Note: the PDK is modified. The flow below ran on IHP SG13G2 with a modified .lib file, in which the cells' delays, pin capacitances and power were randomly rescaled. The results are therefore not those of the original IHP SG13G2. The other PDK files (.lef, .gds, wire RC) are unchanged.

File: src/rtl/obsonet_pkg.sv
// Shared types and default timing for the cartridge flash arbiter.
// Optional build macro used by the arbiter: OBSONET_WAIT_EN.
package obsonet_pkg;

  typedef enum logic [2:0] {
    ST_IDLE    = 3'd0,
    ST_MSX     = 3'd1,
    ST_SETUP   = 3'd2,
    ST_STROBE  = 3'd3,
    ST_HOLD    = 3'd4,
    ST_RECOVER = 3'd5
  } state_t;

  localparam int ADDR_W_DEF  = 19;
  localparam int T_SETUP_DEF = 2;
  localparam int T_PULSE_DEF = 4;
  localparam int T_HOLD_DEF  = 2;
  localparam int T_GUARD_DEF = 3;
  localparam int CNT_W       = 3;

endpackage

File: src/rtl/sync_2ff.sv
// Two-flop synchronizer for a single active-low level; resets to the inactive (1) value.
module sync_2ff (
  input  logic clk50m,
  input  logic rst_n,
  input  logic d,
  output logic q
);

  logic meta;

  always_ff @(posedge clk50m or negedge rst_n) begin
    if (!rst_n) begin
      meta <= 1'b1;
      q    <= 1'b1;
    end else begin
      meta <= d;
      q    <= meta;
    end
  end

endmodule

File: src/rtl/flash_access_arbiter.sv
// Arbitrates cartridge flash between the MSX slot (priority) and the ESP programmer.
// Build option: define OBSONET_WAIT_EN to stall the MSX with /WAIT instead of aborting ESP cycles.
module flash_access_arbiter
  import obsonet_pkg::*;
#(
  parameter int ADDR_W  = ADDR_W_DEF,
  parameter int T_SETUP = T_SETUP_DEF,
  parameter int T_PULSE = T_PULSE_DEF,
  parameter int T_HOLD  = T_HOLD_DEF,
  parameter int T_GUARD = T_GUARD_DEF
) (
  input  logic              clk50m,
  input  logic              rst_n,
  input  logic              msx_sltsl,
  input  logic              msx_cs1,
  input  logic              msx_wr,
  output logic              msx_wait_n,
  input  logic              onet_bt1,
  input  logic              esp_req,
  input  logic              esp_we,
  input  logic [ADDR_W-1:0] esp_addr,
  input  logic [7:0]        esp_wdata,
  output logic [7:0]        esp_rdata,
  output logic              esp_ack,
  output logic              esp_err,
  input  logic [7:0]        flash_din,
  output logic              flash_ce,
  output logic              flash_oe,
  output logic              flash_wr,
  output logic              mux_esp,
  output state_t            dbg_state
);

  localparam logic [CNT_W-1:0] LD_SETUP = CNT_W'(T_SETUP - 1);
  localparam logic [CNT_W-1:0] LD_PULSE = CNT_W'(T_PULSE - 1);
  localparam logic [CNT_W-1:0] LD_HOLD  = CNT_W'(T_HOLD - 1);
  localparam logic [CNT_W-1:0] GUARD_MAX = CNT_W'(T_GUARD);

  // Handshake: esp_req is a level held (with esp_we/addr/wdata stable) until a
  // one-cycle esp_ack or esp_err; it is only consumed in IDLE, never right after RECOVER.

  state_t           state, state_nx;
  logic [CNT_W-1:0] cnt, cnt_nx;
  logic [CNT_W-1:0] guard;
  logic             sel_s;
  logic             block;
  logic             esp_busy;
  logic             abort;
  logic             guard_ok;
  logic             unused_esp_bus;

  // Address and write data reach the flash through the external mux.
  assign unused_esp_bus = ^{esp_addr, esp_wdata};

  sync_2ff u_sync (
    .clk50m (clk50m),
    .rst_n  (rst_n),
    .d      (msx_sltsl),
    .q      (sel_s)
  );

  assign dbg_state = state;
  assign esp_busy  = (state == ST_SETUP) || (state == ST_STROBE) || (state == ST_HOLD);
  assign guard_ok  = (guard == GUARD_MAX);

`ifdef OBSONET_WAIT_EN
  logic wait_lat;
  assign abort      = 1'b0;
  assign msx_wait_n = !((esp_busy && !sel_s) || wait_lat);
`else
  assign abort      = esp_busy && !sel_s;
  assign msx_wait_n = 1'b1;
`endif

  always_comb begin
    state_nx = state;
    cnt_nx   = (cnt != '0) ? cnt - 1'b1 : cnt;
    flash_ce = !onet_bt1 | msx_sltsl;
    flash_oe = msx_cs1;
    flash_wr = msx_wr;
    mux_esp  = 1'b0;
    esp_ack  = 1'b0;
    esp_err  = 1'b0;
    case (state)
      ST_IDLE: begin
        // A slot access seen in the same cycle as an ESP start takes precedence.
        if (!sel_s) begin
          state_nx = ST_MSX;
        end else if (esp_req && guard_ok && !block) begin
          state_nx = ST_SETUP;
          cnt_nx   = LD_SETUP;
        end
      end
      ST_MSX: begin
        if (sel_s) state_nx = ST_IDLE;
      end
      ST_SETUP: begin
        flash_ce = 1'b0;
        flash_oe = 1'b1;
        flash_wr = 1'b1;
        mux_esp  = 1'b1;
        if (cnt == '0) begin
          state_nx = ST_STROBE;
          cnt_nx   = LD_PULSE;
        end
      end
      ST_STROBE: begin
        flash_ce = 1'b0;
        flash_oe = esp_we;
        flash_wr = !esp_we;
        mux_esp  = 1'b1;
        if (cnt == '0) begin
          state_nx = ST_HOLD;
          cnt_nx   = LD_HOLD;
        end
      end
      ST_HOLD: begin
        flash_ce = 1'b0;
        flash_oe = 1'b1;
        flash_wr = 1'b1;
        mux_esp  = 1'b1;
        if (cnt == '0) state_nx = ST_RECOVER;
      end
      ST_RECOVER: begin
        flash_ce = 1'b1;
        flash_oe = 1'b1;
        flash_wr = 1'b1;
        esp_ack  = 1'b1;
        state_nx = ST_IDLE;
      end
      default: state_nx = ST_IDLE;
    endcase
    if (abort) begin
      flash_ce = 1'b1;
      flash_oe = 1'b1;
      flash_wr = 1'b1;
      mux_esp  = 1'b0;
      esp_err  = 1'b1;
      state_nx = ST_MSX;
      cnt_nx   = '0;
    end
  end

  always_ff @(posedge clk50m or negedge rst_n) begin
    if (!rst_n) begin
      state     <= ST_IDLE;
      cnt       <= '0;
      guard     <= '0;
      block     <= 1'b0;
      esp_rdata <= 8'h00;
    end else begin
      state <= state_nx;
      cnt   <= cnt_nx;
      block <= (state == ST_RECOVER);
      if (!sel_s) begin
        guard <= '0;
      end else if (!guard_ok) begin
        guard <= guard + 1'b1;
      end
      if ((state == ST_STROBE) && (cnt == '0) && !esp_we && !abort) begin
        esp_rdata <= flash_din;
      end
    end
  end

`ifdef OBSONET_WAIT_EN
  // /WAIT stays asserted through RECOVER once the slot was selected mid-cycle.
  always_ff @(posedge clk50m or negedge rst_n) begin
    if (!rst_n) begin
      wait_lat <= 1'b0;
    end else if (state == ST_RECOVER) begin
      wait_lat <= 1'b0;
    end else if (esp_busy && !sel_s) begin
      wait_lat <= 1'b1;
    end
  end
`endif

endmodule

File: config.mk
export PLATFORM = ihp-sg13g2
export DESIGN_NAME = flash_access_arbiter
export DESIGN_NICKNAME = d
export VERILOG_FILES = /design/src/rtl/obsonet_pkg.sv /design/src/rtl/sync_2ff.sv /design/src/rtl/flash_access_arbiter.sv
export SDC_FILE = /design/constraint.sdc
export NUM_CORES = 1
export LEC_CHECK = 0
export BUFFER_PORTS_ARGS = -buffer_cell sg13g2_buf_2
export CORE_AREA = 18 18 81 84
export DETAILED_ROUTE_END_ITERATION = 16
export DIE_AREA = 0 0 99 102
export LIB_FILES = /design/modified/sg13g2_stdcell_typ_1p20V_25C.lib
export MAX_ROUTING_LAYER = Metal4
export PLACE_DENSITY_LB_ADDON = 0.1
export SYNTH_ARGS = -nofsm -noshare
export SYNTH_HDL_FRONTEND = slang
export SYNTH_SLANG_ARGS = --single-unit
File: constraint.sdc
create_clock -name clk50m -period 2.6 [get_ports clk50m]
set_clock_uncertainty 0.05 [all_clocks]
set_input_delay 0.13 -clock clk50m [delete_from_list [all_inputs] [get_ports clk50m]]
set_output_delay 0.13 -clock clk50m [all_outputs]
set_load 0.01 [all_outputs]
File: ihp-sg13g2_excerpts/config.mk
# Some lines of ihp-sg13g2/config.mk
# A value set with ?= is a default, which the design's own settings replace.
export DONT_USE_CELLS += \
sg13g2_lgcp_1 \
sg13g2_sighold \
sg13g2_slgcp_1 \
sg13g2_dfrbp_2
export IO_PLACER_V ?= Metal2
export IO_PLACER_H ?= Metal3
export CORE_MARGIN ?= 17.5
export PLACE_DENSITY ?= 0.65
export MIN_ROUTING_LAYER    ?= Metal2
export MAX_ROUTING_LAYER    ?= Metal5
File: ihp-sg13g2_excerpts/tech.lef
# Some lines of ihp-sg13g2/lef/sg13g2_tech.lef
LAYER Metal2
  TYPE ROUTING ;
  DIRECTION VERTICAL ;
  PITCH 0.48 ;
  WIDTH 0.20 ;
END Metal2
LAYER Metal3
  TYPE ROUTING ;
  DIRECTION HORIZONTAL ;
  PITCH 0.42 ;
  WIDTH 0.20 ;
END Metal3
LAYER Metal4
  TYPE ROUTING ;
  DIRECTION VERTICAL ;
  PITCH 0.48 ;
  WIDTH 0.20 ;
END Metal4
LAYER Metal5
  TYPE ROUTING ;
  DIRECTION HORIZONTAL ;
  PITCH 0.42 ;
  WIDTH 0.20 ;
END Metal5
# Some lines of ihp-sg13g2/lef/sg13g2_stdcell.lef
SITE CoreSite
  CLASS CORE ;
  SIZE 0.48 BY 3.78 ;
END CoreSite
File: ihp-sg13g2_excerpts/setRC.tcl
# Some lines of ihp-sg13g2/setRC.tcl
# kohm/um and pF/um, for estimates until the routed wires are extracted.
set_layer_rc -layer Metal2 -resistance 2.53519E-03 -capacitance 1.69121E-04
set_layer_rc -layer Metal3 -resistance 1.54329E-03 -capacitance 1.82832E-04
set_layer_rc -layer Metal4 -resistance 6.31424E-04 -capacitance 1.66454E-04
set_layer_rc -layer Metal5 -resistance 6.84051E-04 -capacitance 8.57431E-05
set_wire_rc -signal -resistance 2.07259E-03 -capacitance 1.73072E-04
set_wire_rc -clock -resistance 2.48603E-03 -capacitance 1.44812E-04
File: ihp-sg13g2_excerpts/modified/cells.lib
/* modified .lib: these are not the original PDK's values */
/* An excerpt, not the whole library; the values are the modified ones that the flow read. It holds,
   for a selection of cell families, the type with the most total area after synthesis (run 1). It
   also covers part of the worst setup path after synthesis (run 1). Some of that path's arcs have
   their delay table, with only the index points near the path's slews and loads. Of an arc's
   conditions, only those that set its delay on the path are kept. The other tables are samples, cut
   to their first index points. Other cells, attributes and tables are omitted. */
/* /design/modified/sg13g2_stdcell_typ_1p20V_25C.lib (modified) */
library (sg13g2_stdcell_typ_1p20V_25C) {
  delay_model : table_lookup;
  capacitive_load_unit (1,pf);
  leakage_power_unit : "1pW";
  time_unit : "1ns";
  voltage_unit : "1V";
  nom_voltage : 1.2;
  power_lut_template (POWER_7x7ds1) {
    variable_1 : input_transition_time;
    variable_2 : total_output_net_capacitance;
  }
  lu_table_template (TIMING_DELAY_7x7ds1) {
    variable_1 : input_net_transition;
    variable_2 : total_output_net_capacitance;
  }
  power_lut_template (passive_POWER_7x1ds1) {
    variable_1 : input_transition_time;
  }
  cell (sg13g2_a21oi_1) {
    area : 9.072;
    cell_leakage_power : 182.018;
    pin (Y) {
      direction : "output";
      function : "!((A1*A2)+B1)";
      timing () {
        related_pin : "A1";
        timing_sense : negative_unate;
        timing_type : combinational;
        cell_rise (TIMING_DELAY_7x7ds1) {
          index_1 ("0.0186, 0.0966, 0.174");
          index_2 ("0.001, 0.0234, 0.039");
          values ( \
            "0.0356518, 0.135814, 0.204239", \
            "0.0552123, 0.160483, 0.22923", \
            "0.0659198, 0.181224, 0.250846" \
          );
        }
      }
      internal_power () {
        related_pin : "B1";
        rise_power (POWER_7x7ds1) {
          index_1 ("0.0186, 0.0966");
          index_2 ("0.001, 0.0234");
          values ( \
            "0.00174178, 0.0020893", \
            "0.00169561, 0.00189601" \
          );
        }
      }
    }
    pin (A1) {
      direction : "input";
      capacitance : 0.00337559;
      rise_capacitance : 0.00334423;
      fall_capacitance : 0.00340695;
    }
    pin (A2) {
      direction : "input";
      capacitance : 0.00341543;
      rise_capacitance : 0.00346732;
      fall_capacitance : 0.00336354;
    }
    pin (B1) {
      direction : "input";
      capacitance : 0.00322368;
      rise_capacitance : 0.00330266;
      fall_capacitance : 0.00314472;
    }
  }
  cell (sg13g2_and2_1) {
    area : 9.072;
    cell_leakage_power : 272.468;
    pin (X) {
      direction : "output";
      function : "(A*B)";
      timing () {
        related_pin : "A";
        timing_sense : positive_unate;
        timing_type : combinational;
        cell_rise (TIMING_DELAY_7x7ds1) {
          index_1 ("0.0186, 0.0966");
          index_2 ("0.001, 0.0234, 0.039");
          values ( \
            "0.0543639, 0.110767, 0.146604", \
            "0.0807595, 0.137961, 0.173735" \
          );
        }
      }
    }
    pin (A) {
      direction : "input";
      capacitance : 0.0019832;
      rise_capacitance : 0.00198461;
      fall_capacitance : 0.00198178;
    }
    pin (B) {
      direction : "input";
      capacitance : 0.00197817;
      rise_capacitance : 0.00201981;
      fall_capacitance : 0.00193654;
    }
  }
  cell (sg13g2_buf_1) {
    area : 7.2576;
    cell_leakage_power : 244.904;
    pin (X) {
      direction : "output";
      function : "A";
      timing () {
        related_pin : "A";
        timing_sense : positive_unate;
        timing_type : combinational;
        cell_rise (TIMING_DELAY_7x7ds1) {
          index_1 ("0.0186, 0.0966");
          index_2 ("0.001, 0.0234, 0.039");
          values ( \
            "0.05318, 0.123387, 0.170013", \
            "0.0887825, 0.159674, 0.206376" \
          );
        }
      }
    }
    pin (A) {
      direction : "input";
      capacitance : 0.00255763;
      rise_capacitance : 0.00259078;
      fall_capacitance : 0.00252448;
    }
  }
  cell (sg13g2_dfrbpq_1) {
    area : 48.9888;
    cell_leakage_power : 648.355;
    pin (Q) {
      direction : "output";
      function : "IQ";
      timing () {
        related_pin : "CLK";
        timing_sense : non_unate;
        timing_type : rising_edge;
        cell_rise (TIMING_DELAY_7x7ds1) {
          index_1 ("0.0186, 0.0966");
          index_2 ("0.0234, 0.039, 0.0648");
          values ( \
            "0.23928, 0.286062, 0.363681", \
            "0.280478, 0.327385, 0.404618" \
          );
        }
      }
    }
    pin (CLK) {
      direction : "input";
      capacitance : 0.00276968;
      rise_capacitance : 0.00296935;
      fall_capacitance : 0.00253673;
      internal_power () {
        rise_power (passive_POWER_7x1ds1) {
          index_1 ("0.0186, 0.0966");
          values ( \
            "0.00651761, 0.00628969" \
          );
        }
      }
    }
    pin (D) {
      direction : "input";
      capacitance : 0.00141962;
      rise_capacitance : 0.00140953;
      fall_capacitance : 0.00142972;
    }
    pin (RESET_B) {
      direction : "input";
      capacitance : 0.00508666;
      rise_capacitance : 0.00509659;
      fall_capacitance : 0.00507838;
    }
    ff (IQ,IQN) {
      clear : "RESET_B'";
      clocked_on : "CLK";
      next_state : "D";
    }
  }
  cell (sg13g2_inv_1) {
    area : 5.4432;
    cell_leakage_power : 107.105;
    pin (Y) {
      direction : "output";
      function : "!(A)";
      timing () {
        related_pin : "A";
        timing_sense : negative_unate;
        timing_type : combinational;
        cell_rise (TIMING_DELAY_7x7ds1) {
          index_1 ("0.0186, 0.0966");
          index_2 ("0.001, 0.0234, 0.039");
          values ( \
            "0.0224155, 0.0925376, 0.139669", \
            "0.0434184, 0.138843, 0.187853" \
          );
        }
      }
    }
    pin (A) {
      direction : "input";
      capacitance : 0.00286745;
      rise_capacitance : 0.0029192;
      fall_capacitance : 0.00281571;
    }
  }
  cell (sg13g2_mux2_1) {
    area : 18.144;
    cell_leakage_power : 428.63;
    pin (X) {
      direction : "output";
      function : "(!S*A0)+(S*A1)";
      timing () {
        related_pin : "S";
        timing_sense : negative_unate;
        timing_type : combinational;
        when : "(A0 * !A1)";
        cell_fall (TIMING_DELAY_7x7ds1) {
          index_1 ("0.174, 0.3294");
          index_2 ("0.001, 0.0234");
          values ( \
            "0.160411, 0.215097", \
            "0.185739, 0.240503" \
          );
        }
      }
      internal_power () {
        related_pin : "S";
        rise_power (POWER_7x7ds1) {
          index_1 ("0.0186, 0.0966, 0.174");
          index_2 ("0.001, 0.0234, 0.039");
          values ( \
            "0.00471992, 0.00491783, 0.00493213", \
            "0.00467242, 0.0048603, 0.00489067", \
            "0.0046562, 0.00480726, 0.00483929" \
          );
        }
      }
    }
    pin (A0) {
      direction : "input";
      capacitance : 0.00230786;
      rise_capacitance : 0.0023431;
      fall_capacitance : 0.00227261;
    }
    pin (A1) {
      direction : "input";
      capacitance : 0.00239423;
      rise_capacitance : 0.00242933;
      fall_capacitance : 0.00235913;
    }
    pin (S) {
      direction : "input";
      capacitance : 0.00419176;
      rise_capacitance : 0.00423017;
      fall_capacitance : 0.00415334;
    }
  }
  cell (sg13g2_nand2_1) {
    area : 7.2576;
    cell_leakage_power : 108.869;
    pin (Y) {
      direction : "output";
      function : "!(A*B)";
    }
    pin (A) {
      direction : "input";
      capacitance : 0.0024819;
      rise_capacitance : 0.00251777;
      fall_capacitance : 0.00244603;
    }
    pin (B) {
      direction : "input";
      capacitance : 0.00256118;
      rise_capacitance : 0.00266259;
      fall_capacitance : 0.00245977;
    }
  }
  cell (sg13g2_nand3_1) {
    area : 9.072;
    pin (Y) {
      direction : "output";
      function : "!(A*B*C)";
      timing () {
        related_pin : "B";
        timing_sense : negative_unate;
        timing_type : combinational;
        cell_fall (TIMING_DELAY_7x7ds1) {
          index_1 ("0.0966, 0.174");
          index_2 ("0.001, 0.0234");
          values ( \
            "0.0642337, 0.180683", \
            "0.0781139, 0.206235" \
          );
        }
      }
    }
    pin (A) {
      direction : "input";
      capacitance : 0.0024766;
      rise_capacitance : 0.00250754;
      fall_capacitance : 0.00244567;
    }
    pin (B) {
      direction : "input";
      capacitance : 0.00258816;
      rise_capacitance : 0.00267882;
      fall_capacitance : 0.0024975;
    }
    pin (C) {
      direction : "input";
      capacitance : 0.00256209;
      rise_capacitance : 0.00266621;
      fall_capacitance : 0.00245796;
    }
  }
  cell (sg13g2_nor2b_2) {
    area : 12.7008;
    pin (Y) {
      direction : "output";
      function : "!(A+!B_N)";
      timing () {
        related_pin : "B_N";
        timing_sense : positive_unate;
        timing_type : combinational;
        cell_rise (TIMING_DELAY_7x7ds1) {
          index_1 ("0.0966, 0.174");
          index_2 ("0.001, 0.0468");
          values ( \
            "0.125911, 0.272297", \
            "0.153176, 0.300419" \
          );
        }
      }
    }
    pin (A) {
      direction : "input";
      capacitance : 0.00499105;
      rise_capacitance : 0.00512862;
      fall_capacitance : 0.00485349;
    }
    pin (B_N) {
      direction : "input";
      capacitance : 0.00235881;
      rise_capacitance : 0.00239802;
      fall_capacitance : 0.00231961;
    }
  }
  cell (sg13g2_nor3_1) {
    area : 9.072;
    cell_leakage_power : 215.841;
    pin (Y) {
      direction : "output";
      function : "!(A+B+C)";
    }
    pin (A) {
      direction : "input";
      capacitance : 0.00264966;
      rise_capacitance : 0.00261371;
      fall_capacitance : 0.0026856;
    }
    pin (B) {
      direction : "input";
      capacitance : 0.00265959;
      rise_capacitance : 0.00265113;
      fall_capacitance : 0.00266805;
    }
    pin (C) {
      direction : "input";
      capacitance : 0.00255091;
      rise_capacitance : 0.00261904;
      fall_capacitance : 0.00248278;
    }
  }
  cell (sg13g2_nor3_2) {
    area : 16.3296;
    pin (Y) {
      direction : "output";
      function : "!(A+B+C)";
      timing () {
        related_pin : "C";
        timing_sense : negative_unate;
        timing_type : combinational;
        cell_rise (TIMING_DELAY_7x7ds1) {
          index_1 ("0.0186, 0.0966, 0.174");
          index_2 ("0.001, 0.0468, 0.078");
          values ( \
            "0.0500017, 0.273808, 0.42202", \
            "0.0750896, 0.305466, 0.454452", \
            "0.0904944, 0.338524, 0.487448" \
          );
        }
      }
    }
    pin (A) {
      direction : "input";
      capacitance : 0.00506853;
      rise_capacitance : 0.00501064;
      fall_capacitance : 0.00512641;
    }
    pin (B) {
      direction : "input";
      capacitance : 0.00506158;
      rise_capacitance : 0.00506013;
      fall_capacitance : 0.00506303;
    }
    pin (C) {
      direction : "input";
      capacitance : 0.00490323;
      rise_capacitance : 0.00505397;
      fall_capacitance : 0.00475248;
    }
  }
  cell (sg13g2_o21ai_1) {
    area : 9.072;
    cell_leakage_power : 212.755;
    pin (Y) {
      direction : "output";
      function : "!((A1+A2)*B1)";
      timing () {
        related_pin : "A1";
        timing_sense : negative_unate;
        timing_type : combinational;
        cell_rise (TIMING_DELAY_7x7ds1) {
          index_1 ("0.0186, 0.0966, 0.174");
          index_2 ("0.001, 0.0234");
          values ( \
            "0.0554784, 0.18561", \
            "0.0791391, 0.212507", \
            "0.0945237, 0.235525" \
          );
        }
      }
    }
    pin (A1) {
      direction : "input";
      capacitance : 0.00293325;
      rise_capacitance : 0.00301384;
      fall_capacitance : 0.00285266;
    }
    pin (A2) {
      direction : "input";
      capacitance : 0.00290632;
      rise_capacitance : 0.00306896;
      fall_capacitance : 0.00274368;
    }
    pin (B1) {
      direction : "input";
      capacitance : 0.00279238;
      rise_capacitance : 0.00287067;
      fall_capacitance : 0.00271409;
    }
  }
  cell (sg13g2_or4_1) {
    area : 14.5152;
    cell_leakage_power : 158.86;
    pin (X) {
      direction : "output";
      function : "(A+B+C+D)";
      timing () {
        related_pin : "A";
        timing_sense : positive_unate;
        timing_type : combinational;
        cell_rise (TIMING_DELAY_7x7ds1) {
          index_1 ("0.0186, 0.0966, 0.174");
          index_2 ("0.001, 0.0234, 0.039");
          values ( \
            "0.060795, 0.123472, 0.163238", \
            "0.099567, 0.162106, 0.201886", \
            "0.126359, 0.19001, 0.229645" \
          );
        }
      }
    }
    pin (A) {
      direction : "input";
      capacitance : 0.00230319;
      rise_capacitance : 0.00231491;
      fall_capacitance : 0.00229147;
    }
    pin (B) {
      direction : "input";
      capacitance : 0.00222246;
      rise_capacitance : 0.0022537;
      fall_capacitance : 0.00219123;
    }
    pin (C) {
      direction : "input";
      capacitance : 0.00219331;
      rise_capacitance : 0.00223868;
      fall_capacitance : 0.00214794;
    }
    pin (D) {
      direction : "input";
      capacitance : 0.00212024;
      rise_capacitance : 0.00221305;
      fall_capacitance : 0.00202743;
    }
  }
  cell (sg13g2_tiehi) {
    area : 7.2576;
    cell_leakage_power : 142.262;
    pin (L_HI) {
      direction : "output";
      function : "1";
    }
  }
  cell (sg13g2_xor2_1) {
    area : 14.5152;
    cell_leakage_power : 484.221;
    pin (X) {
      direction : "output";
      function : "(A^B)";
      timing () {
        related_pin : "A";
        timing_sense : non_unate;
        timing_type : combinational;
        cell_rise (TIMING_DELAY_7x7ds1) {
          index_1 ("0.0186, 0.0966, 0.174");
          index_2 ("0.001, 0.0234, 0.039");
          values ( \
            "0.0704714, 0.2288, 0.33724", \
            "0.104808, 0.26852, 0.377312", \
            "0.12582, 0.301956, 0.411659" \
          );
        }
      }
    }
    pin (A) {
      direction : "input";
      capacitance : 0.00476857;
      rise_capacitance : 0.00482533;
      fall_capacitance : 0.00471181;
    }
    pin (B) {
      direction : "input";
      capacitance : 0.00426256;
      rise_capacitance : 0.00432992;
      fall_capacitance : 0.00419519;
    }
  }
}
Results with the modified .lib:
**Word level (Yosys, flattened, before mapping)**

Index checks and enable logic that the tools add are counted.

- Reduce and logical (&&, ||, !) cells: 19
- Mux-type cells: 27
- Bitwise operators: 1
- Eq/ne operators: 12
- Add/sub/neg operators: 2

Operators by type and width:

| kind | number |
|---|---|
| 2-to-1 mux 3 bit | 15 |
| case mux 3 bit (5 select lines) | 1 |
| != test 3 x 2 -> 1 bit, second input constant | 4 |
| equality test 3 x 2 -> 1 bit, second input constant | 3 |
| case mux 3 bit (3 select lines) | 1 |
| 2-to-1 mux 1 bit | 7 |
| equality test 3 bit, second input constant | 2 |
| logical AND 1 bit | 6 |
| logical NOT 3 bit | 2 |
| case mux 1 bit (2 select lines) | 3 |
| OR reduction 3 bit | 2 |
| logical NOT 1 bit | 5 |
| AND reduction 5 bit | 1 |
| != test 4 bit, second input constant | 1 |
| adder 3 x 1 -> 3 bit, second input constant | 1 |
| equality test 3 x 1 -> 1 bit, second input constant | 1 |
| nonzero test 3 bit | 1 |
| subtractor 3 x 1 -> 3 bit, second input constant | 1 |
| logical OR 1 bit | 2 |
| != test 2 bit, second input constant | 1 |
| OR 1 bit | 1 |

- Register bits after elaboration: 20

**Longest topological paths before layout**

Gate-level depths: netlist (run 1).

- Word-level depth: 7
- Depth in mapped cells: 5
- Mapped depth without buffers: 4

**By module**

From an unflattened synthesis (run 1), not the netlist that was laid out.

- Cell total of the unflattened synthesis: 93
- Area, all modules: 1,725.4 µm²

Modules (own cells, without submodules):

| module | cells each | instances | area each (µm²) |
|---|---|---|---|
| flash_access_arbiter | 89 | 1 | 1,612.9 |
| sync_2ff | 4 | 1 | 112.5 |

**Worst setup path before layout (run 1)**

No wires, ideal clock.

- Path kind: register to register
- From: register state[1], in the netlist dbg_state[1]
- To: register esp_rdata[0]
- Path buffers: 0
- Stages on the path, launching flop included: 5
- Arrival time: 973 ps
- Slack: 1,447 ps
- Path through: dfrbpq_1 > nor2b_2 > nand3_1 > nor3_2 > mux2_1

- Word-level cells in the longest chain between the ends: 6
- Elaborated cells on any way between the ends: 10
- Classes of those cells: eq/ne (3); reduce/logical (7)

Ends and longest elaborated chain:

| what | line | text |
|---|---|---|
| from (decl) | flash_access_arbiter.sv:42 | `state_t state, state_nx;` |
| from (signal assigned) | flash_access_arbiter.sv:152 | `state <= state_nx;` |
| equality test 3 x 2 -> 1 bit, on equally long branches | flash_access_arbiter.sv:63, flash_access_arbiter.sv:160 |  |
| logical OR 1 bit (2 in a row) | flash_access_arbiter.sv:63 | `assign esp_busy = (state == ST_SETUP) \|\| (state == ST_STROBE) \|\| (state == ST_HOLD);` |
| logical AND 1 bit | flash_access_arbiter.sv:71 | `assign abort = esp_busy && !sel_s;` |
| logical NOT 1 bit | flash_access_arbiter.sv:160 | `if ((state == ST_STROBE) && (cnt == '0) && !esp_we && !abort) begin` |
| logical AND 1 bit * | flash_access_arbiter.sv:160 |  |
| to (signal assigned) | flash_access_arbiter.sv:161 | `esp_rdata <= flash_din;` |
| to (decl) | flash_access_arbiter.sv:23 | `output logic [7:0] esp_rdata,` |

Every way passes the cells marked *; elsewhere a longest branch is shown, timed or not.
A chain may end at the register's enable or synchronous reset.

**Worst setup path in the final report (run 1)**

- From: register state[0], in the netlist dbg_state[0]
- To: output port flash_oe

- Word-level cells in the longest chain between the ends: 5
- Elaborated cells on any way between the ends: 10
- Classes of those cells: eq/ne (4); mux (2); reduce/logical (4)

Ends and longest elaborated chain:

| what | line | text |
|---|---|---|
| parallel branches: the longest is 4 deep, another holds equality test 3 x 2 -> 1 bit | - |  |
| 2-to-1 mux 1 bit * | flash_access_arbiter.sv:133 | `if (abort) begin` |
| to (decl) | flash_access_arbiter.sv:28 | `output logic flash_oe,` |

Every way passes the cells marked *.

**Use of the excerpt's cells after synthesis (run 1)**

Instances and area:

| cell type | number | total area (µm²) |
|---|---|---|
| dfrbpq_1 | 20 | 979.8 |
| mux2_1 | 8 | 145.2 |
| a21oi_1 | 6 | 54.4 |
| o21ai_1 | 6 | 54.4 |
| nor3_1 | 5 | 45.4 |
| inv_1 | 8 | 43.5 |
| and2_1 | 4 | 36.3 |
| nand2_1 | 4 | 29.0 |
| nand3_1 | 3 | 27.2 |
| nor3_2 | 1 | 16.3 |
| buf_1 | 2 | 14.5 |
| or4_1 | 1 | 14.5 |
| xor2_1 | 1 | 14.5 |
| nor2b_2 | 1 | 12.7 |
| tiehi | 1 | 7.3 |
| other types (11) | 19 | 185.0 |
| all cells | 90 | 1,680.0 |

**Slew, load and delay along the worst setup path after synthesis (run 1)**

No wires, ideal clock.

- Path kind: register to register
- Clock arrival at the launching flip-flop: 0.0000 ns

Arc by arc:

| cell type | pins | edge in and out | slew at the input (ns) | load (pF) | cell delay (ns) |
|---|---|---|---|---|---|
| dfrbpq_1 | CLK to Q | rise to rise | 0.0000 | 0.0356 | 0.2660 |
| nor2b_2 | B_N to Y | rise to rise | 0.1640 | 0.0145 | 0.1929 |
| nand3_1 | B to Y | rise to fall | 0.1000 | 0.0081 | 0.1020 |
| nor3_2 | C to Y | fall to rise | 0.0852 | 0.0338 | 0.2359 |
| mux2_1 | S to X | rise to fall | 0.2660 | 0.0014 | 0.1764 |

- Arrival time: 0.9733 ns
- Data required time: 2.4205 ns
- Slack: 1.4472 ns

Results with the modified .lib:
==> impl_metrics.env, run 1 <==
export IMPL_h_tree_depth=2
export IMPL_tns_ps=0
export IMPL_netlist_area_mm2=0.00168
export IMPL_reg2reg_slack_ps=1400
export IMPL_cts_made_buffers=5
export IMPL_yosysWarnings=1
export IMPL_cts_tree="done"
export IMPL_end_kind="output port"
export IMPL_fmax_mhz=821
export IMPL_status="complete, no violations"
export IMPL_r2r_start="dbg_state[1]"
export IMPL_r2r_end="esp_rdata[0]"
export IMPL_synth_seq_area_share=0.583
export IMPL_ctsResizeCount=0
export IMPL_path_class="register to output port"
export IMPL_grt_first_pass_wirelength_mm=4.96
export IMPL_cp_cell_sequence="inv_1 -> or4_1 -> o21ai_1 -> a22oi_1 -> buf_2"
export IMPL_dp_hpwl_mm=2.61
export IMPL_tightest_slew_ps=360
export IMPL_hold_path_class="input port to register"
export IMPL_cp_max_fo=7
export IMPL_pin_count=61
export IMPL_taps=0
export IMPL_grt_usage=0.0648
export IMPL_maxSlewHeadroom=0.856
export IMPL_hold_path_depth=2
export IMPL_clockBufferDepth=2
export IMPL_crit_required_ps=2420
export IMPL_p_leak_nw=304
export IMPL_synth_top_area_cell="dfrbpq_1"
export IMPL_clk_latency_ps=210
export IMPL_yosys_area_top_type_share=0.583
export IMPL_worst_hold_startpoint="flash_din[5]"
export IMPL_fp_dieW_um=99
export IMPL_syn_inst=90
export IMPL_overflow=0
export IMPL_yosysUniqueCellTypes=26
export IMPL_ys_ff_latch=20
export IMPL_drive_gt1_frac=0.308
export IMPL_hold_violations=0
export IMPL_fillers=236
export IMPL_slowest_stage="dfrbpq_1"
export IMPL_hold_end="esp_rdata[5]"
export IMPL_avgSynthCellArea_um2=18.7
export IMPL_drt_iter0_drc=42
export IMPL_critPathLaunch="dbg_state[0]"
export IMPL_ff2ff_path_depth=4
export IMPL_area_growth_pct=21.7
export IMPL_syn_nets=133
export IMPL_grt_pass1_vias=782
export IMPL_vias_per_cell=5.63
export IMPL_io_buffers=32
export IMPL_fanout_violations=0
export IMPL_first_pass_iters=3
export IMPL_critPathLaunchType="register"
export IMPL_place_congestion=0.602
export IMPL_grt_start_max_net_pins=9
export IMPL_drt_wl_total_mm=3.25
export IMPL_antenna_found_initial=0
export IMPL_irDropWorstVdd_mv=1.56
export IMPL_path_clk_slew_ps=60
export IMPL_synthTopCellsByArea="dfrbpq_1, mux2_1, a21oi_1, o21ai_1, nor3_1"
export IMPL_rows=17
export IMPL_core_area_mm2=0.00401
export IMPL_ant_nets=0
export IMPL_insertedDiodeCount=0
export IMPL_drt_wirelength_per_cell_um=25.0
export IMPL_power_density_mw_per_mm2=223
export IMPL_dp_slack_ps=1400
export IMPL_max_cap_violations=0
export IMPL_layout_setup_ws_ps=1380
export IMPL_numClockSinks=20
export IMPL_utilization=0.510
export IMPL_post_route_period_util=0.468
export IMPL_initial_core_util=0.419
export IMPL_nets=175
export IMPL_dieArea_mm2=0.0101
export IMPL_finalCriticalPeriod_ps=1220
export IMPL_vias=732
export IMPL_root_buffer="buf_2"
export IMPL_drc=0
export IMPL_crit_path_max_incr_delay_ps=280
export IMPL_cp_arrival_ps=1040
export IMPL_setup_viol=0
export IMPL_die_y_um=102
export IMPL_rsz0062_at_grt="false"
export IMPL_drv_slew=0
==> state kept, by name, indices dropped and copies added, names as in the netlist <==
name	flops
block	1
u_sync.q	1
u_sync.meta	1
guard	3
esp_rdata	8
dbg_state	3
cnt	3
==> Yosys cell counts <==
master	n
xor2_1	1
nand2_1	4
nor3_1	5
o21ai_1	6
mux2_1	8
or2_1	1
buf_2	1
a22oi_1	3
nand4_1	1
and2_1	4
nor3_2	1
nor2b_2	1
or2_2	1
nor4_1	1
or3_1	1
a21oi_1	6
or4_1	1
buf_1	2
nand3_1	3
a21o_1	1
tiehi	1
nor2_1	6
a221oi_1	1
nor2b_1	2
inv_1	8
dfrbpq_1	20
==> timing repair <==
item | in CTS | in global routing
hold endpoints to repair | 1 | 0
hold buffers | 1 | 0
setup buffers | 0 | 0
==> cell families (layout without fill, tap and decap cells) <==
logic type                after synthesis  count (layout)  synth area share
other                                   1               1           0.00432
muxes                                   8               8            0.0864
DFF                                    20              20             0.583
AOI/OAI and AO/OA                      17              17             0.100
buffers and inverters                  11              51            0.0400
xor gates and xnor gates                1               1           0.00864
and+or+nand+nor                        32              32             0.177
==> layout by cell type, fill, tap and decap left out <==
cell type      instances
or2_1                  1
xor2_1                 1
a21oi_1                6
nor3_2                 1
and2_1                 4
dfrbpq_1              20
buf_2                 37
buf_1                  5
nor2b_1                2
nor2_1                 6
a221oi_1               1
or2_2                  1
nand4_1                1
nor3_1                 5
a22oi_1                3
nand3_1                3
nor2b_2                1
or3_1                  1
nor4_1                 1
nand2_1                4
mux2_1                 8
a21o_1                 1
tiehi                  1
dlygate4sd3_1          1
or4_1                  1
o21ai_1                6
inv_1                  8
==> how the worst max path moves through the flow <==
stage | depth (start not counted) | end
after floorplan | 4 | esp_rdata[0]
after global placement | 4 | esp_rdata[4]
after detailed placement | 4 | esp_rdata[0]
after CTS | 5 | flash_oe
after global routing | 5 | flash_oe
final | 5 | flash_oe
==> worst max-delay path: cells and delay by family (launching register included) <==
kind	cells	cell delay [ps]
AOI/OAI and AO/OA	2	90
buffers and inverters	2	250
DFF	1	280
and+or+nand+nor	1	200
==> report_power, final <==
group	internal, mW	switching [mW]
Sequential	0.273	0.0196
Clock	0.0206	0.0635
Combinational	0.0310	0.0477
Total	0.325	0.131
==> area by class of cell <==
cell class / instances / area, um^2 / area share
sequential: 20 / 980 / 0.479
multi-input combinational: 58 / 626 / 0.306
timing repair buffer: 38 / 343 / 0.168
clock buffer: 5 / 45.4 / 0.0222
inverter: 8 / 43.5 / 0.0213
tie: 1 / 7.26 / 0.00355
==> routing by layer <==
metal   wire [um]  global-route usage
Metal4         26                   0
Metal2       1700               0.116
Metal3       1530              0.0758
Metal5          0                   -
==> metrics by stage <==
stage	instances	total power, mW	instance area (um^2)	hold slack [ps]
after floorplan	90	0.338	1680	135
after global placement	124	0.372	1980	153
after detailed placement	124	0.376	1980	152
after CTS	130	0.460	2040	37.8
after global routing	130	0.486	2040	12.8
final	130	0.456	2040	44.4
No activity file was read; power rests on OpenSTA's default activity.
==> inputs of run 2 (changes only) <==
--- a/config.mk
+++ b/config.mk
@@ -6,9 +6,8 @@
 export NUM_CORES = 1
 export LEC_CHECK = 0
 export BUFFER_PORTS_ARGS = -buffer_cell sg13g2_buf_2
-export CORE_AREA = 18 18 81 84
+export CORE_UTILIZATION = 40
 export DETAILED_ROUTE_END_ITERATION = 16
-export DIE_AREA = 0 0 99 102
 export LIB_FILES = /design/modified/sg13g2_stdcell_typ_1p20V_25C.lib
 export MAX_ROUTING_LAYER = Metal4
 export PLACE_DENSITY_LB_ADDON = 0.1
==> constraint.sdc (replaced) <==
create_clock -name clk50m -period 1.11 [get_ports clk50m]
set_clock_uncertainty 0.05 [all_clocks]
set_input_delay 0.0555 -clock clk50m [delete_from_list [all_inputs] [get_ports clk50m]]
set_output_delay 0.0555 -clock clk50m [all_outputs]
set_load 0.01 [all_outputs]
Results with the modified .lib:
==> impl_metrics.env, run 2 (synthesis results as in run 1) <==
export IMPL_status="complete, no violations"
export IMPL_drt_wl_total_mm=3.38
export IMPL_place_congestion=0.631
export IMPL_drt_iter0_drc=58
export IMPL_drive_gt1_frac=0.353
export IMPL_vias=797
export IMPL_regMostFlops="esp_rdata"
export IMPL_overflow=0
export IMPL_final_common_cell="buf_2"
export IMPL_initial_core_util=0.432
export IMPL_nets=192
export IMPL_fp_dieW_um=99.8
export IMPL_area_growth_pct=37.3
export IMPL_cts_tree="done"
export IMPL_dp_slack_ps=119
export IMPL_fanout_violations=0
export IMPL_end_kind="output port"
export IMPL_path_class="register to output port"
export IMPL_finalInstanceArea_mm2=0.00231
export IMPL_power_density_mw_per_mm2=485
export IMPL_rows=16
export IMPL_rsz0062_at_grt="true"
export IMPL_insertedDiodeCount=0
export IMPL_placedInstanceArea_mm2=0.00204
export IMPL_power_mw=1.12
export IMPL_crit_required_ps=1000
export IMPL_die_y_um=99.8
export IMPL_post_route_period_util=0.950
export IMPL_maxSlewHeadroom=0.896
export IMPL_tns_ps=0
export IMPL_drv_slew=0
export IMPL_grt_start_max_net_pins=9
export IMPL_path_clk_slew_ps=70
export IMPL_largest_reg_flops=8
export IMPL_io_buffers=32
export IMPL_vias_per_cell=5.31
export IMPL_drt_wirelength_per_cell_um=22.5
export IMPL_critPathLaunchType="register"
export IMPL_hold_path_class="input port to async pin"
export IMPL_tightest_slew_ps=260
export IMPL_antenna_found_initial=0
export IMPL_grt_usage=0.0705
export IMPL_first_pass_iters=4
export IMPL_dieArea_mm2=0.00996
export IMPL_dp_hpwl_mm=2.57
export IMPL_clockBufferDepth=2
export IMPL_finalCriticalPeriod_ps=1050
export IMPL_h_tree_depth=2
export IMPL_setup_viol=0
export IMPL_fmax_mhz=948
export IMPL_p_leak_nw=256
export IMPL_most_common_layout_cells="buf_2, dfrbpq_1, buf_1"
export IMPL_max_cap_violations=0
export IMPL_drc=0
export IMPL_cts_made_buffers=5
export IMPL_taps=0
export IMPL_layout_setup_ws_ps=55.5
export IMPL_clk_latency_ps=210
export IMPL_core_area_mm2=0.00389
export IMPL_numClockSinks=20
export IMPL_pin_count=61
export IMPL_root_buffer="buf_2"
export IMPL_irDropWorstVdd_mv=5.55
export IMPL_ant_nets=0
export IMPL_hold_violations=0
export IMPL_grt_first_pass_wirelength_mm=5.26
export IMPL_cp_arrival_ps=950
export IMPL_cp_max_fo=7
export IMPL_grt_pass1_vias=859
-- run 2: where the power goes --
part	internal, mW	switching (mW)
clock network	0.0645	0.155
logic	0.0894	0.134
registers	0.641	0.0345
total	0.795	0.324
-- run 2: routing by layer --
layer	up-vias	wire [um]	global-route usage
Metal5	-	0	-
Metal4	0	27	0.000501
Metal3	10	1350	0.0761
Metal2	344	2000	0.133
Metal1	443	-	-
-- run 2: through the flow --
stage	hold WS (ps)	utilization	instances
finish	20.0	0.593	150
global route	7.38	0.593	150
CTS	22.4	0.580	146
detailed placement	135	0.524	129
global placement	133	0.524	129
floorplan	60.8	-	90
-- run 2: area by class of cell --
type | instances | area [um^2]
fillers | 216 | 1580
flip-flops and latches | 20 | 987
multi-input cells | 58 | 639
repair buffers | 55 | 561
clock buffers | 8 | 67.1
inverters | 8 | 45.4
tie cells | 1 | 7.26
-- run 2: what timing repair did --
action,4_1_cts,5_1_grt
setup buffers,0,4
hold buffers,9,0
endpoints found under the hold margin,9,0
resized for setup,2,9
gates cloned,0,0
setup endpoints to repair,2,6
-- run 2: final timing paths --
check | from | to | slack, ps | depth (start not counted)
max | dbg_state[2] | flash_oe | 60 | 5
min | rst_n | esp_rdata[3] | 20 | 1
max reg2reg | cnt[1] | esp_rdata[6] | 100 | 5
min reg2reg | u_sync.meta | u_sync.q | 180 | 0
max in group asynchronous | rst_n | guard[2] | 640 | 2
min in group clk50m | esp_req | dbg_state[1] | 60 | 4
-- run 2: worst max-delay path, cell delays in order (launching register included) --
cell and delay, ps:
dfrbpq_2 230, buf_2 120, or4_1 190, o21ai_1 40
a22oi_1 60, buf_2 100
